`src/rtl/sc_scorecounter.sv`:
```
// sc_scorecounter
// Multi-digit BCD up/down score counter with edge-detected active-low
// requests, configurable upper bound, saturate-or-wrap behaviour and sticky
// overflow/underflow flags.
//
// Ports:
//   SC_SCORECOUNTER_CLOCK_50           system clock, rising edge
//   SC_SCORECOUNTER_RESET_InLow        synchronous reset, active-low
//   SC_SCORECOUNTER_upcount_InLow      increment request, counts on falling edge
//   SC_SCORECOUNTER_downcount_InLow    decrement request, counts on falling edge
//   SC_SCORECOUNTER_clear_InLow        synchronous clear, level-sensitive
//   SC_SCORECOUNTER_data_OutBUS        BCD value, units digit in [3:0]
//   SC_SCORECOUNTER_max_OutHigh        value == MAXVALUE
//   SC_SCORECOUNTER_zero_OutHigh       value == 0
//   SC_SCORECOUNTER_overflow_OutHigh   sticky: up event seen at MAXVALUE
//   SC_SCORECOUNTER_underflow_OutHigh  sticky: down event seen at 0
module sc_scorecounter #(
   parameter int unsigned SCORECOUNTER_DIGITS   = 2,
   parameter int unsigned SCORECOUNTER_MAXVALUE = 99,
   parameter bit          SCORECOUNTER_SATURATE = 1'b1
) (
   input  logic                               SC_SCORECOUNTER_CLOCK_50,
   input  logic                               SC_SCORECOUNTER_RESET_InLow,
   input  logic                               SC_SCORECOUNTER_upcount_InLow,
   input  logic                               SC_SCORECOUNTER_downcount_InLow,
   input  logic                               SC_SCORECOUNTER_clear_InLow,
   output logic [4*SCORECOUNTER_DIGITS-1:0]   SC_SCORECOUNTER_data_OutBUS,
   output logic                               SC_SCORECOUNTER_max_OutHigh,
   output logic                               SC_SCORECOUNTER_zero_OutHigh,
   output logic                               SC_SCORECOUNTER_overflow_OutHigh,
   output logic                               SC_SCORECOUNTER_underflow_OutHigh
);

   localparam int unsigned W = 4 * SCORECOUNTER_DIGITS;

   // Elaboration-time conversion of the decimal bound to its BCD pattern.
   function automatic logic [W-1:0] to_bcd(input int unsigned v);
      logic [W-1:0] r;
      int unsigned  t;
      r = '0;
      t = v;
      for (int unsigned i = 0; i < SCORECOUNTER_DIGITS; i++) begin
         r[4*i +: 4] = 4'(t % 10);
         t           = t / 10;
      end
      return r;
   endfunction

   localparam logic [W-1:0] MAX_BCD = to_bcd(SCORECOUNTER_MAXVALUE);

   logic [W-1:0] value;
   logic [W-1:0] value_inc;
   logic [W-1:0] value_dec;
   logic         prev_up;
   logic         prev_down;
   logic         overflow;
   logic         underflow;
   logic         up_event;
   logic         down_event;
   logic         at_max;
   logic         at_zero;

   assign up_event   = prev_up   & ~SC_SCORECOUNTER_upcount_InLow;
   assign down_event = prev_down & ~SC_SCORECOUNTER_downcount_InLow;
   assign at_max     = (value == MAX_BCD);
   assign at_zero    = (value == '0);

   // Ripple BCD increment/decrement: a digit only moves while a carry/borrow
   // is still propagating from the units digit.
   always_comb begin
      logic       carry;
      logic       borrow;
      logic [3:0] dig;
      value_inc = value;
      value_dec = value;
      carry     = 1'b1;
      borrow    = 1'b1;
      for (int unsigned i = 0; i < SCORECOUNTER_DIGITS; i++) begin
         dig = value[4*i +: 4];
         if (carry) begin
            if (dig == 4'd9) begin
               value_inc[4*i +: 4] = 4'd0;
            end else begin
               value_inc[4*i +: 4] = dig + 4'd1;
               carry               = 1'b0;
            end
         end
         if (borrow) begin
            if (dig == 4'd0) begin
               value_dec[4*i +: 4] = 4'd9;
            end else begin
               value_dec[4*i +: 4] = dig - 4'd1;
               borrow              = 1'b0;
            end
         end
      end
   end

   always_ff @(posedge SC_SCORECOUNTER_CLOCK_50) begin
      if (!SC_SCORECOUNTER_RESET_InLow) begin
         value     <= '0;
         overflow  <= 1'b0;
         underflow <= 1'b0;
         prev_up   <= 1'b1;
         prev_down <= 1'b1;
      end else begin
         // Edge history keeps tracking during clear so a request held
         // through clear does not fire again when clear is released.
         prev_up   <= SC_SCORECOUNTER_upcount_InLow;
         prev_down <= SC_SCORECOUNTER_downcount_InLow;
         if (!SC_SCORECOUNTER_clear_InLow) begin
            value     <= '0;
            overflow  <= 1'b0;
            underflow <= 1'b0;
         end else if (up_event && !down_event) begin
            if (!at_max) begin
               value <= value_inc;
            end else begin
               overflow <= 1'b1;
               if (!SCORECOUNTER_SATURATE) value <= '0;
            end
         end else if (down_event && !up_event) begin
            if (!at_zero) begin
               value <= value_dec;
            end else begin
               underflow <= 1'b1;
               if (!SCORECOUNTER_SATURATE) value <= MAX_BCD;
            end
         end
      end
   end

   assign SC_SCORECOUNTER_data_OutBUS       = value;
   assign SC_SCORECOUNTER_max_OutHigh       = at_max;
   assign SC_SCORECOUNTER_zero_OutHigh      = at_zero;
   assign SC_SCORECOUNTER_overflow_OutHigh  = overflow;
   assign SC_SCORECOUNTER_underflow_OutHigh = underflow;

endmodule

```
`config.mk`:
```
export PLATFORM = asap7
export DESIGN_NAME = sc_scorecounter
export DESIGN_NICKNAME = d
export VERILOG_FILES = /design/src/rtl/sc_scorecounter.sv
export SDC_FILE = /design/constraint.sdc
export NUM_CORES = 1
export LEC_CHECK = 0
export BUFFER_PORTS_ARGS = -buffer_cell BUFx2_ASAP7_75t_R
export CAP_MARGIN = 20
export CORE_UTILIZATION = 40
export CORNER = BC
export DETAILED_ROUTE_END_ITERATION = 8
export GPL_TIMING_DRIVEN = 0
export PLACE_DENSITY = 0.7
export SYNTH_ARGS = -nofsm -noshare
export SYNTH_HDL_FRONTEND = slang
export SYNTH_SLANG_ARGS = --single-unit
```
`constraint.sdc`:
```
# times in ps, capacitances in fF
create_clock -name SC_SCORECOUNTER_CLOCK_50 -period 170 [get_ports SC_SCORECOUNTER_CLOCK_50]
set_input_delay 17 -clock SC_SCORECOUNTER_CLOCK_50 [delete_from_list [all_inputs] [get_ports SC_SCORECOUNTER_CLOCK_50]]
set_output_delay 17 -clock SC_SCORECOUNTER_CLOCK_50 [all_outputs]
set_load 3 [all_outputs]
```
==> Yosys cells after proc, flatten, opt, wreduce, memory -nomap -nowiden <==
Cells that the tools add are included.
{ "totals": {"word_cells": 47, "reg_bits": 12, "inputBits": 5, "output_inout_bits": 12} }
{ "classes": {"reduce_logical": 14, "n_mux": 12, "bitwise_logic": 5, "n_eq_ne": 6, "add_sub_neg": 4} }
{ "ops": {"columns": ["op", "n"], "rows": [
  ["8-bit two-way mux", 4],
  ["4-bit two-way mux", 6],
  ["4-bit by 1-bit adder with 4-bit output, second input constant", 2],
  ["4-bit equality test, second input constant", 2],
  ["8-bit equality test, second input constant", 1],
  ["4-bit logical NOT", 2],
  ["8-bit logical NOT", 1],
  ["4-bit by 1-bit subtractor with 4-bit output, second input constant", 2],
  ["3-bit AND reduction", 2],
  ["5-bit AND reduction", 1],
  ["2-bit != test, second input constant", 2],
  ["2-bit AND reduction", 2],
  ["2-bit nonzero test", 2],
  ["1-bit NOT", 3],
  ["1-bit bitwise AND", 2],
  ["1-bit logical AND", 2],
  ["1-bit logical NOT", 2],
  ["1-bit two-way mux", 2],
  ["2-bit by 1-bit != test with 1-bit output, second input constant", 1]
]} }

==> Logic depth before layout (Yosys ltp) <==
Gate-level depths: netlist of run 1.
{ "depth": {"depth_word": 6, "depth_mapped": 7, "mapped_depth_nobuf": 5} }

==> Worst setup path before layout of run 1 <==
Ideal clock, no wire load.
{ "synth_path": {"path_kind": "reg-to-reg", "start": "register value[1], in the netlist SC_SCORECOUNTER_data_OutBUS[1]", "end": "register value[0], in the netlist SC_SCORECOUNTER_data_OutBUS[0]", "period_less_slack_ps": 191.1, "stages_incl_launch_ff": 7, "arrival_ps": 176.1, "setup_ps": 15.0, "slack_ps": -21.1, "required_time_ps": 155.0, "path_buffers": 1, "cell_sequence": "DFFHQNx1 > BUFx2 > NAND2x1 > OR5x1 > AOI22x1 > XNOR2x2 > AND2x2"} }
{ "synth_via": {"elab_chain_cells": 5, "word_cells_on_any_way": 13, "cone_classes": "eq/ne (4); mux (6); reduce/logical (3)"} }
{ "synth_lines": {"columns": ["item", "line_no", "rtl"], "rows": [
  ["start, declared", "51", "logic [W-1:0] value;"],
  ["start signal, assigned", "117", "value <= value_inc;"],
  ["start signal, assigned", "124", "value <= value_dec;"],
  ["4-bit logical NOT", "89", "if (dig == 4'd0) begin"],
  ["4-bit two-way mux", "89", null],
  ["8-bit two-way mux", "123", "if (!at_zero) begin"],
  ["8-bit two-way mux", "122", "end else if (down_event && !up_event) begin"],
  ["8-bit two-way mux", "115", "end else if (up_event && !down_event) begin"]
]} }
Parallel ways exist; a longest one is shown, timed or not. The select of a mux whose other input is x is not followed.
A chain may end at the register's enable or synchronous reset.

==> Final worst setup path of run 1 <==
{ "layout_path": {"start": "register value[0], in the netlist SC_SCORECOUNTER_data_OutBUS[0]", "end": "register value[5], in the netlist SC_SCORECOUNTER_data_OutBUS[5]"} }
{ "layout_via": {"elab_chain_cells": 4, "word_cells_on_any_way": 11, "cone_classes": "eq/ne (5); mux (2); reduce/logical (4)"} }
{ "layout_lines": {"columns": ["item", "line_no"], "rows": [
  ["4-bit equality test / 4-bit logical NOT (equally long branches)", "81, 89"],
  ["1-bit two-way mux (on tied branches)", "81, 89"],
  ["2-bit != test (no source line) / 2-bit nonzero test (equally long branches)", null],
  ["5-bit AND reduction (no source line) (*)", null]
]} }
Mark *: on every way between the ends. The rest lies on a longest branch, timed or not.

==> reports/qor.csv, run 1 <==
metric,value,unit
die area,58.8,µm²
first-pass GRT wire length,409,µm
final-report hold violation count,0,
Avg Inst Size Synth,0.117,µm²
clock skew,2.74,ps
vias per cell,5.49,
# setup viols final,8,
post-route design area,17.5,µm²
endpoint class of the critical path,flop,
area delta synth->final,36.0,%
Top Ports,17,
"CTS clk-pin slew, worst paths",19,ps
routed wire length,245,µm
"FF+latch count, synth",12,
crit path time final,180,ps
"commonest non-fill, non-tap cell in the layout",BUFx3,
die width,7.67,µm
critical path class,flop to flop,
status,"finished, violations left",
Post-Syn Nets,115,
largest net degree at the start of global routing,10,
"Power, Total",266,µW
unrepaired setup endpoints after global routing,yes,
Row Count,20,
Finished Layout Cells,188,
failing checks,setup timing,
startpoint types,flop,
vias in the first global route,996,
CP most frequent cell,OA21x2,
setup TNS,-53.3,ps
CTS Buf Count,3,
CTS root buf,BUFx2,
Worst-Margin Slew,35.9,ps
core box area,30.3,µm²
layout cell share with drive strength beyond 1,53.4,%
Syn Inst Count,110,
Residual DRC,0,
max cap viols,0,
Via Count,1033,
die height,7.67,µm
"critical path, cell by cell",BUFx3 -> AND4x2 -> OA21x2 -> AO32x1 -> BUFx6f -> AND3x1 -> OA21x2,
antenna-violating nets left,0,
post-route setup slack,-10.4,ps
GR Util All Layers,5.39,%
CTS H-tree depth,1,
wire per inst,1.30,µm
Slew HR,88.8,%
Max clock buf depth,2,
worst vdd ir,9.76,mV
synthesis warning total,1,
Synth area leader,DFFHQNx1,
Slew Limit Fails,0,
Yosys top cell area share,27.2,%
grt ovf,0,
"Seq/Total Area, Yosys",27.2,%
Tightest Hold Check Type,input port to flop,
Layout fillers,157,
Critical-path top delay cell,DFFHQNx1,
Initial Util,42.4,%
f_max,5.54,GHz
WP data required,193,ps
area of placed instances,15.3,µm²
Post-Place Cells,166,
Diodes inserted,0,
CP max FO,7,
DR iter-0 viols,40,
number of port buffers,16,
nets,154,
TritonCTS clock tree,done,
clk sinks,12,
Worst-Skew Late Latency,31,ps
"FFs w/ async S/R, synth",0,%
Final GP Congestion,0.498,
Lkg Pwr,13.6,nW
synthesized cell area,12.8,µm²
drt first pass iters,3,
Tcrit/Tclk final,106,%
Unique masters post-synth,28,
most frequent cells in the layout,"BUFx3, BUFx2, INVx1, DFFHQNx1, NAND2x1",
HPWL Detailed,175,µm
Worst path max stage delay,38,ps
top_reg_cell synth,DFFHQNx1,
Pwr per Cell Area,15200,nW/µm²
CP Data Arrival Time,204,ps
top post-synthesis cells by area,"DFFHQNx1, NAND2x1, OA21x2",
[routing by layer]
| metal | track usage, % | wire length [µm] |
|---|---|---|
| M7 | 0 | 0 |
| M6 | 0 | 0 |
| M5 | 1.23 | 5 |
| M4 | 3.11 | 26 |
| M3 | 11.1 | 126 |
| M2 | 10.8 | 86 |
[registers in the layout, indices dropped and copies added, names as in the netlist]
signal,flops
prev_down,1
SC_SCORECOUNTER_underflow_OutHigh,1
prev_up,1
SC_SCORECOUNTER_data_OutBUS,8
SC_SCORECOUNTER_overflow_OutHigh,1
[worst paths after layout]
path | startpoint | end | slack [ps] | cells after the start
worst max-delay path | SC_SCORECOUNTER_data_OutBUS[0]$_SDFFE_PN0P_ | SC_SCORECOUNTER_data_OutBUS[5]$_SDFFE_PN0P_ | -10 | 7
worst min-delay path | SC_SCORECOUNTER_RESET_InLow | prev_down$_SDFF_PN1_ | 2 | 3
worst min register to register | SC_SCORECOUNTER_overflow_OutHigh$_SDFFE_PN0P_ | SC_SCORECOUNTER_overflow_OutHigh$_SDFFE_PN0P_ | 46 | 2
worst max register to register | SC_SCORECOUNTER_data_OutBUS[0]$_SDFFE_PN0P_ | SC_SCORECOUNTER_data_OutBUS[5]$_SDFFE_PN0P_ | -10 | 7
[metrics by stage]
step | utilization, % | setup WS (ps) | hold WS, ps
CTS | 55.7 | -13.1 | 1.69
finish | 57.6 | -10.4 | 1.55
global placement | 50.3 | -24.7 | 25.5
detailed placement | 50.3 | -26.9 | 26.0
floorplan | - | -16.7 | 11.8
global route | 57.6 | -14.3 | 1.56
[cell type report]
| type | count | area [µm²] | area share [%] |
|---|---|---|---|
| buffer | 7 | 0.787 | 4.51 |
| clock buffer | 4 | 0.335 | 1.92 |
| inverter | 16 | 0.714 | 4.09 |
| multi-input combinational | 73 | 7.96 | 45.6 |
| sequential | 12 | 3.51 | 20.1 |
| tap | 40 | 1.17 | 6.68 |
| timing repair buffer | 36 | 2.99 | 17.1 |
[what timing repair did]
| action | CTS | global route |
|---|---|---|
| pin swaps | 6 | 9 |
| hold endpoints to repair | 2 | 0 |
| hold buffers | 3 | 0 |
| setup buffers | 10 | 7 |
| setup endpoints to repair | 10 | 10 |
| gates resized for setup | 7 | 5 |
[cell usage after synthesis, drive strengths merged (3+ instances only)]
cell    instances
NOR2            4
AND4            6
OR2             3
AOI21           3
AND2            8
XNOR2           3
BUF             9
NAND2          12
DFFHQN         12
AO32            3
AND3            7
INV            16
OA21            7
[cells by family after synthesis]
logic type / after synthesis / synth area share [%]
AO/OA/AOI/OAI: 20 / 18.3
XOR/XNOR: 5 / 6.24
buffers and inverters: 25 / 12.3
flip-flops: 12 / 27.2
AND/OR/NAND/NOR: 48 / 36.0
[worst max-delay path: cells and delay by family (launching register included)]
kind | cells | cell delay, ps
compound gates | 3 | 51
simple gates | 2 | 48
flops | 1 | 38
buf+inv | 2 | 34
[power breakdown]
| part | switching, mW | internal [mW] |
|---|---|---|
| clock | 0.0383 | 0.0379 |
| sequential | 0.00207 | 0.110 |
| combinational | 0.0377 | 0.0399 |
No activity file was read; power rests on OpenSTA's default activity.
==> inputs of run 2 (changes only) <==
--- a/config.mk
+++ b/config.mk
@@ -11,7 +11,7 @@
 export CORNER = BC
 export DETAILED_ROUTE_END_ITERATION = 8
 export GPL_TIMING_DRIVEN = 0
-export PLACE_DENSITY = 0.7
+export PLACE_DENSITY_LB_ADDON = 0.05
 export SYNTH_ARGS = -nofsm -noshare
 export SYNTH_HDL_FRONTEND = slang
 export SYNTH_SLANG_ARGS = --single-unit
==> reports/qor.csv, run 2 (synthesized netlist as in run 1, its figures left out) <==
metric,value,unit,change
Psw,83.0,µW,was 78.1 µW
clk sinks,12,,unchanged
grt ovf,0,,unchanged
Pint,194,µW,was 188 µW
switch share,30.0,%,was 29.4%
multi-input logic area,8.03,µm²,was 7.96 µm²
CTS H-tree depth,1,,unchanged
Row Count,20,,unchanged
Initial Util,42.4,%,unchanged
# setup viols final,9,,was 8
wire per inst,1.35,µm,was 1.30 µm
GR Util All Layers,5.41,%,was 5.39%
Clock power frac,28.7,%,about the same
Finished Layout Cells,198,,was 188
layout cell share with drive strength beyond 1,56.3,%,was 53.4%
hold_sp,SC_SCORECOUNTER_RESET_InLow,,unchanged
startpoint types,flop,,unchanged
area delta synth->final,43.6,%,was 36.0%
critical path class,flop to flop,,unchanged
Worst-Margin Slew,43.2,ps,was 35.9 ps
CTS Buf Count,3,,unchanged
die height,7.67,µm,unchanged
R2R depth,6,,was 7
Diodes inserted,0,,unchanged
WP data required,196,ps,was 193 ps
Layout fillers,166,,was 157
status,"finished, violations left",,unchanged
largest net degree at the start of global routing,11,,was 10
hold depth,3,,unchanged
Residual DRC,0,,unchanged
core box area,30.3,µm²,unchanged
final-report hold violation count,0,,unchanged
die area,58.8,µm²,unchanged
"worst slack, placed",-25.3,ps,was -26.9 ps
first-pass GRT wire length,405,µm,was 409 µm
Top Ports,17,,unchanged
Post-Place Cells,166,,unchanged
endpoint class of the critical path,flop,,unchanged
max cap viols,0,,unchanged
most frequent cells in the layout,"BUFx3, BUFx2, INVx1, DFFHQNx1, NAND2x1",,unchanged
Lkg Pwr,15.2,nW,was 13.6 nW
CP Data Arrival Time,209,ps,was 204 ps
Worst-Skew Late Latency,31,ps,about the same
die width,7.67,µm,unchanged
Slew Limit Fails,0,,unchanged
f_max,5.47,GHz,was 5.54 GHz
"Power, Total",277,µW,was 266 µW
number of port buffers,16,,unchanged
CTS root buf,BUFx2,,unchanged
Comb pwr share,31.0,%,was 29.2%
worst reg-to-reg setup slack,-13,ps,was -10 ps
register area,3.51,µm²,unchanged
HPWL Detailed,171,µm,was 175 µm
Reg-to-Reg Start,SC_SCORECOUNTER_data_OutBUS[1]$_SDFFE_PN0P_,,was SC_SCORECOUNTER_data_OutBUS[0]$_SDFFE_PN0P_
drt first pass iters,2,,was 3
TritonCTS clock tree,done,,unchanged
routed wire length,268,µm,was 245 µm
Final GP Congestion,0.479,,was 0.498
clock skew,1.75,ps,was 2.74 ps
failing checks,setup timing,,unchanged
post-route setup slack,-12.7,ps,was -10.4 ps
Worst setup startpoint,SC_SCORECOUNTER_data_OutBUS[1]$_SDFFE_PN0P_,,was SC_SCORECOUNTER_data_OutBUS[0]$_SDFFE_PN0P_
max reg flops,8,,unchanged
worst vdd ir,9.37,mV,was 9.76 mV
sequential share of power,40.4,%,was 42.1%
Tcrit/Tclk final,107,%,was 106%
nets,164,,was 154
Tightest Hold Check Type,input port to flop,,unchanged
unrepaired setup endpoints after global routing,yes,,unchanged
Via Count,1084,,was 1033
"CTS clk-pin slew, worst paths",19,ps,about the same
Pwr per Cell Area,15000,nW/µm²,was 15200 nW/µm²
Hold Path Sink,prev_up$_SDFF_PN1_,,was prev_down$_SDFF_PN1_
vias in the first global route,974,,was 996
vias per cell,5.47,,was 5.49
CP max FO,7,,unchanged
crit path time final,183,ps,was 180 ps
DR iter-0 viols,27,,was 40
Slew HR,86.5,%,was 88.8%
antenna-violating nets left,0,,unchanged
r2r endpoint,SC_SCORECOUNTER_data_OutBUS[0]$_SDFFE_PN0P_,,was SC_SCORECOUNTER_data_OutBUS[5]$_SDFFE_PN0P_
Max clock buf depth,2,,unchanged
"commonest non-fill, non-tap cell in the layout",BUFx3,,unchanged
[run 2: cell types whose count changed in the layout (fill, tap and decap cells not counted), sizes merged]
cell  previous run  this run
BUF             47        57
[run 2: metrics by stage]
step	utilization (%)	hold slack, ps	TNS [ps]	instance area [µm²]
floorplan	-	11.8	-95.8	12.9
detailed placement	50.3	25.9	-155	15.3
finish	60.8	1.70	-84.2	18.4
CTS	55.7	0.675	-121	16.9
global route	60.8	0.805	-136	18.4
global placement	50.3	25.7	-155	15.3
[run 2: routing by layer]
metal	routed length, µm	vias up	track usage, %
M7	0	-	0
M6	0	0	0
M5	7	0	2.24
M4	23	10	2.12
M3	133	56	9.81
M2	103	556	12.5
M1	-	462	-
[run 2: final cells by class]
type                            count  area share [%]
Tap cell                           40            6.32
Buffer                              7            4.58
Multi-Input combinational cell     73            43.6
Clock buffer                        4            1.82
Sequential cell                    12            19.1
Timing Repair Buffer               46            20.8
Inverter                           16            3.87
[run 2: timing repair]
action	CTS	global route
pin swaps	8	9
gates resized for setup	7	5
setup endpoints to repair	10	10
hold endpoints to repair	2	0
setup buffers	10	17
hold buffers	3	0
[run 2: how the worst max path moves through the flow]
stage / to / slack (ps) / cells after the start
2_1_floorplan: SC_SCORECOUNTER_data_OutBUS[6]$_SDFFE_PN0P_ / -17 / 7
3_3_place_gp: SC_SCORECOUNTER_data_OutBUS[0]$_SDFFE_PN0P_ / -25 / 6
3_5_place_dp: SC_SCORECOUNTER_data_OutBUS[0]$_SDFFE_PN0P_ / -25 / 6
4_1_cts: SC_SCORECOUNTER_data_OutBUS[0]$_SDFFE_PN0P_ / -19 / 6
5_1_grt: SC_SCORECOUNTER_data_OutBUS[0]$_SDFFE_PN0P_ / -19 / 6
6_report: SC_SCORECOUNTER_data_OutBUS[0]$_SDFFE_PN0P_ / -13 / 6
[run 2: power groups by stage]
stage               Combinational [mW]  Sequential, mW  Clock (mW)
detailed placement              0.0635           0.116           0
CTS                             0.0746           0.112      0.0802
global route                    0.0893           0.112      0.0831
global placement                0.0633           0.116           0
finish                          0.0857           0.112      0.0795
floorplan                       0.0529           0.115           0
[run 2: critical path: stages (launching register included)]
cell and delay (ps):
DFFHQNx1 45, BUFx6f 18, NAND2x2 6, OR5x1 39, AOI22x1 26, XNOR2x2 27, AND2x2 14
==> inputs of run 3 (changes only) <==
--- a/config.mk
+++ b/config.mk
@@ -12,6 +12,7 @@
 export DETAILED_ROUTE_END_ITERATION = 8
 export GPL_TIMING_DRIVEN = 0
 export PLACE_DENSITY_LB_ADDON = 0.05
+export RECOVER_POWER = 100
 export SYNTH_ARGS = -nofsm -noshare
 export SYNTH_HDL_FRONTEND = slang
 export SYNTH_SLANG_ARGS = --single-unit
==> reports/qor.csv, run 3 (synthesized netlist as in run 1, its figures left out) <==
metric,value,unit,change
status,"finished, violations left",,unchanged
failing checks,setup timing,,unchanged
antenna-violating nets left,0,,unchanged
Via Count,1084,,unchanged
crit path time final,183,ps,unchanged
most frequent cells in the layout,"BUFx3, BUFx2, INVx1, DFFHQNx1, NAND2x1",,unchanged
die area,58.8,µm²,unchanged
Critical-path top delay cell,DFFHQNx1,,unchanged
vias in the first global route,974,,unchanged
M3 wire len,133,µm,unchanged
layout cell share with drive strength beyond 1,55.7,%,was 56.3%
Hold WS,1.70,ps,unchanged
endpoint class of the critical path,flop,,unchanged
nets,164,,unchanged
grt ovf,0,,unchanged
Diodes inserted,0,,unchanged
Residual DRC,0,,unchanged
"critical path, cell by cell",BUFx6f -> NAND2x2 -> OR5x1 -> AOI22x1 -> XNOR2x2 -> AND2x2,,unchanged
core box area,30.3,µm²,unchanged
Max clock buf depth,2,,unchanged
Top Ports,17,,unchanged
GR Util All Layers,5.41,%,unchanged
clock skew,1.75,ps,unchanged
Slew HR,86.5,%,unchanged
Final GP Congestion,0.479,,unchanged
Slew Limit Fails,0,,unchanged
vias per cell,5.47,,unchanged
hold_sp,SC_SCORECOUNTER_RESET_InLow,,unchanged
worst vdd ir,9.37,mV,about the same
die width,7.67,µm,unchanged
Worst-Skew Late Latency,31,ps,about the same
Reg-to-Reg Start,SC_SCORECOUNTER_data_OutBUS[1]$_SDFFE_PN0P_,,unchanged
critical path class,flop to flop,,unchanged
routed wire length,268,µm,unchanged
Initial Util,42.4,%,unchanged
setup TNS,-86.1,ps,was -84.2 ps
Layout fillers,168,,was 166
"commonest non-fill, non-tap cell in the layout",BUFx3,,unchanged
CP Data Arrival Time,209,ps,about the same
HPWL Detailed,171,µm,unchanged
unrepaired setup endpoints after global routing,yes,,unchanged
die height,7.67,µm,unchanged
Row Count,20,,unchanged
area delta synth->final,43.4,%,was 43.6%
startpoint types,flop,,unchanged
CP max FO,7,,unchanged
Worst setup startpoint,SC_SCORECOUNTER_data_OutBUS[1]$_SDFFE_PN0P_,,unchanged
CTS H-tree depth,1,,unchanged
clk sinks,12,,unchanged
DR iter-0 viols,27,,unchanged
multi-input logic area,8.03,µm²,unchanged
M4 WL,23,µm,unchanged
largest net degree at the start of global routing,11,,unchanged
wire per inst,1.35,µm,unchanged
M2 Wirelength,103,µm,unchanged
Worst-Margin Slew,43.2,ps,about the same
WP data required,196,ps,about the same
Tightest Hold Check Type,input port to flop,,unchanged
Worst path max stage delay,45,ps,about the same
CTS root buf,BUFx2,,unchanged
post-route setup slack,-12.7,ps,unchanged
final-report hold violation count,0,,unchanged
max reg flops,8,,unchanged
"CTS clk-pin slew, worst paths",19,ps,about the same
worst reg-to-reg setup slack,-13,ps,about the same
first-pass GRT wire length,405,µm,unchanged
drt first pass iters,2,,unchanged
# setup viols final,10,,was 9
register area,3.51,µm²,unchanged
Lkg Pwr,15.1,nW,was 15.2 nW
f_max,5.47,GHz,unchanged
number of port buffers,16,,unchanged
Pwr per Cell Area,15000,nW/µm²,about the same
CTS Buf Count,3,,unchanged
Tcrit/Tclk final,107,%,unchanged
max cap viols,0,,unchanged
TritonCTS clock tree,done,,unchanged
## run 3: power breakdown
group          internal [mW]  leakage, nW  switching [mW]
Combinational         0.0462         13.0          0.0394
Clock                 0.0379        0.217          0.0415
Sequential             0.110         1.97         0.00192
## run 3: timing repair
item / in CTS / in global routing
setup buffers: 10 / 17
gates resized for setup: 7 / 5
hold buffers: 3 / 0
endpoints found under the hold margin: 2 / 0
setup endpoints to repair: 10 / 10
pin swaps: 8 / 9
## run 3: cell type report
| cell class | count | area share, % |
|---|---|---|
| Tap cell | 40 | 6.33 |
| Multi-Input combinational cell | 73 | 43.6 |
| Clock buffer | 4 | 1.82 |
| Inverter | 16 | 3.80 |
| Sequential cell | 12 | 19.1 |
| Timing Repair Buffer | 46 | 20.7 |
| Buffer | 7 | 4.59 |
## run 3: metal layers
layer	GRT usage, %	up-vias	share of wire, %
M3	9.81	56	50
M7	0	-	0
M4	2.12	10	8.6
M2	12.5	556	38
M1	-	462	-
M5	2.24	0	2.6
M6	0	0	0
## run 3: metrics by stage
| step | cell area [µm²] | power (mW) | utilization (%) | setup WS, ps | instances |
|---|---|---|---|---|---|
| after floorplan | 12.9 | 0.168 | - | -16.7 | 110 |
| after detailed placement | 15.3 | 0.179 | 50.3 | -25.3 | 166 |
| after CTS | 16.9 | 0.267 | 55.7 | -19.1 | 183 |
| final | 18.4 | 0.277 | 60.7 | -12.7 | 198 |
| after global routing | 18.4 | 0.284 | 60.7 | -18.6 | 198 |
| after global placement | 15.3 | 0.179 | 50.3 | -25.3 | 166 |
## run 3: worst paths after layout
kind	to	cells past startpoint
hold / removal	prev_up$_SDFF_PN1_	3
setup reg to reg	SC_SCORECOUNTER_data_OutBUS[0]$_SDFFE_PN0P_	6
setup / recovery	SC_SCORECOUNTER_data_OutBUS[0]$_SDFFE_PN0P_	6
hold reg to reg	SC_SCORECOUNTER_overflow_OutHigh$_SDFFE_PN0P_	2
## run 3: critical path, delay by kind of cell, from the launching register on
| family | cells | cell delay [ps] |
|---|---|---|
| simple gates | 3 | 59 |
| compound gates | 1 | 26 |
| flops | 1 | 45 |
| buf+inv | 1 | 18 |
| xor+xnor | 1 | 27 |
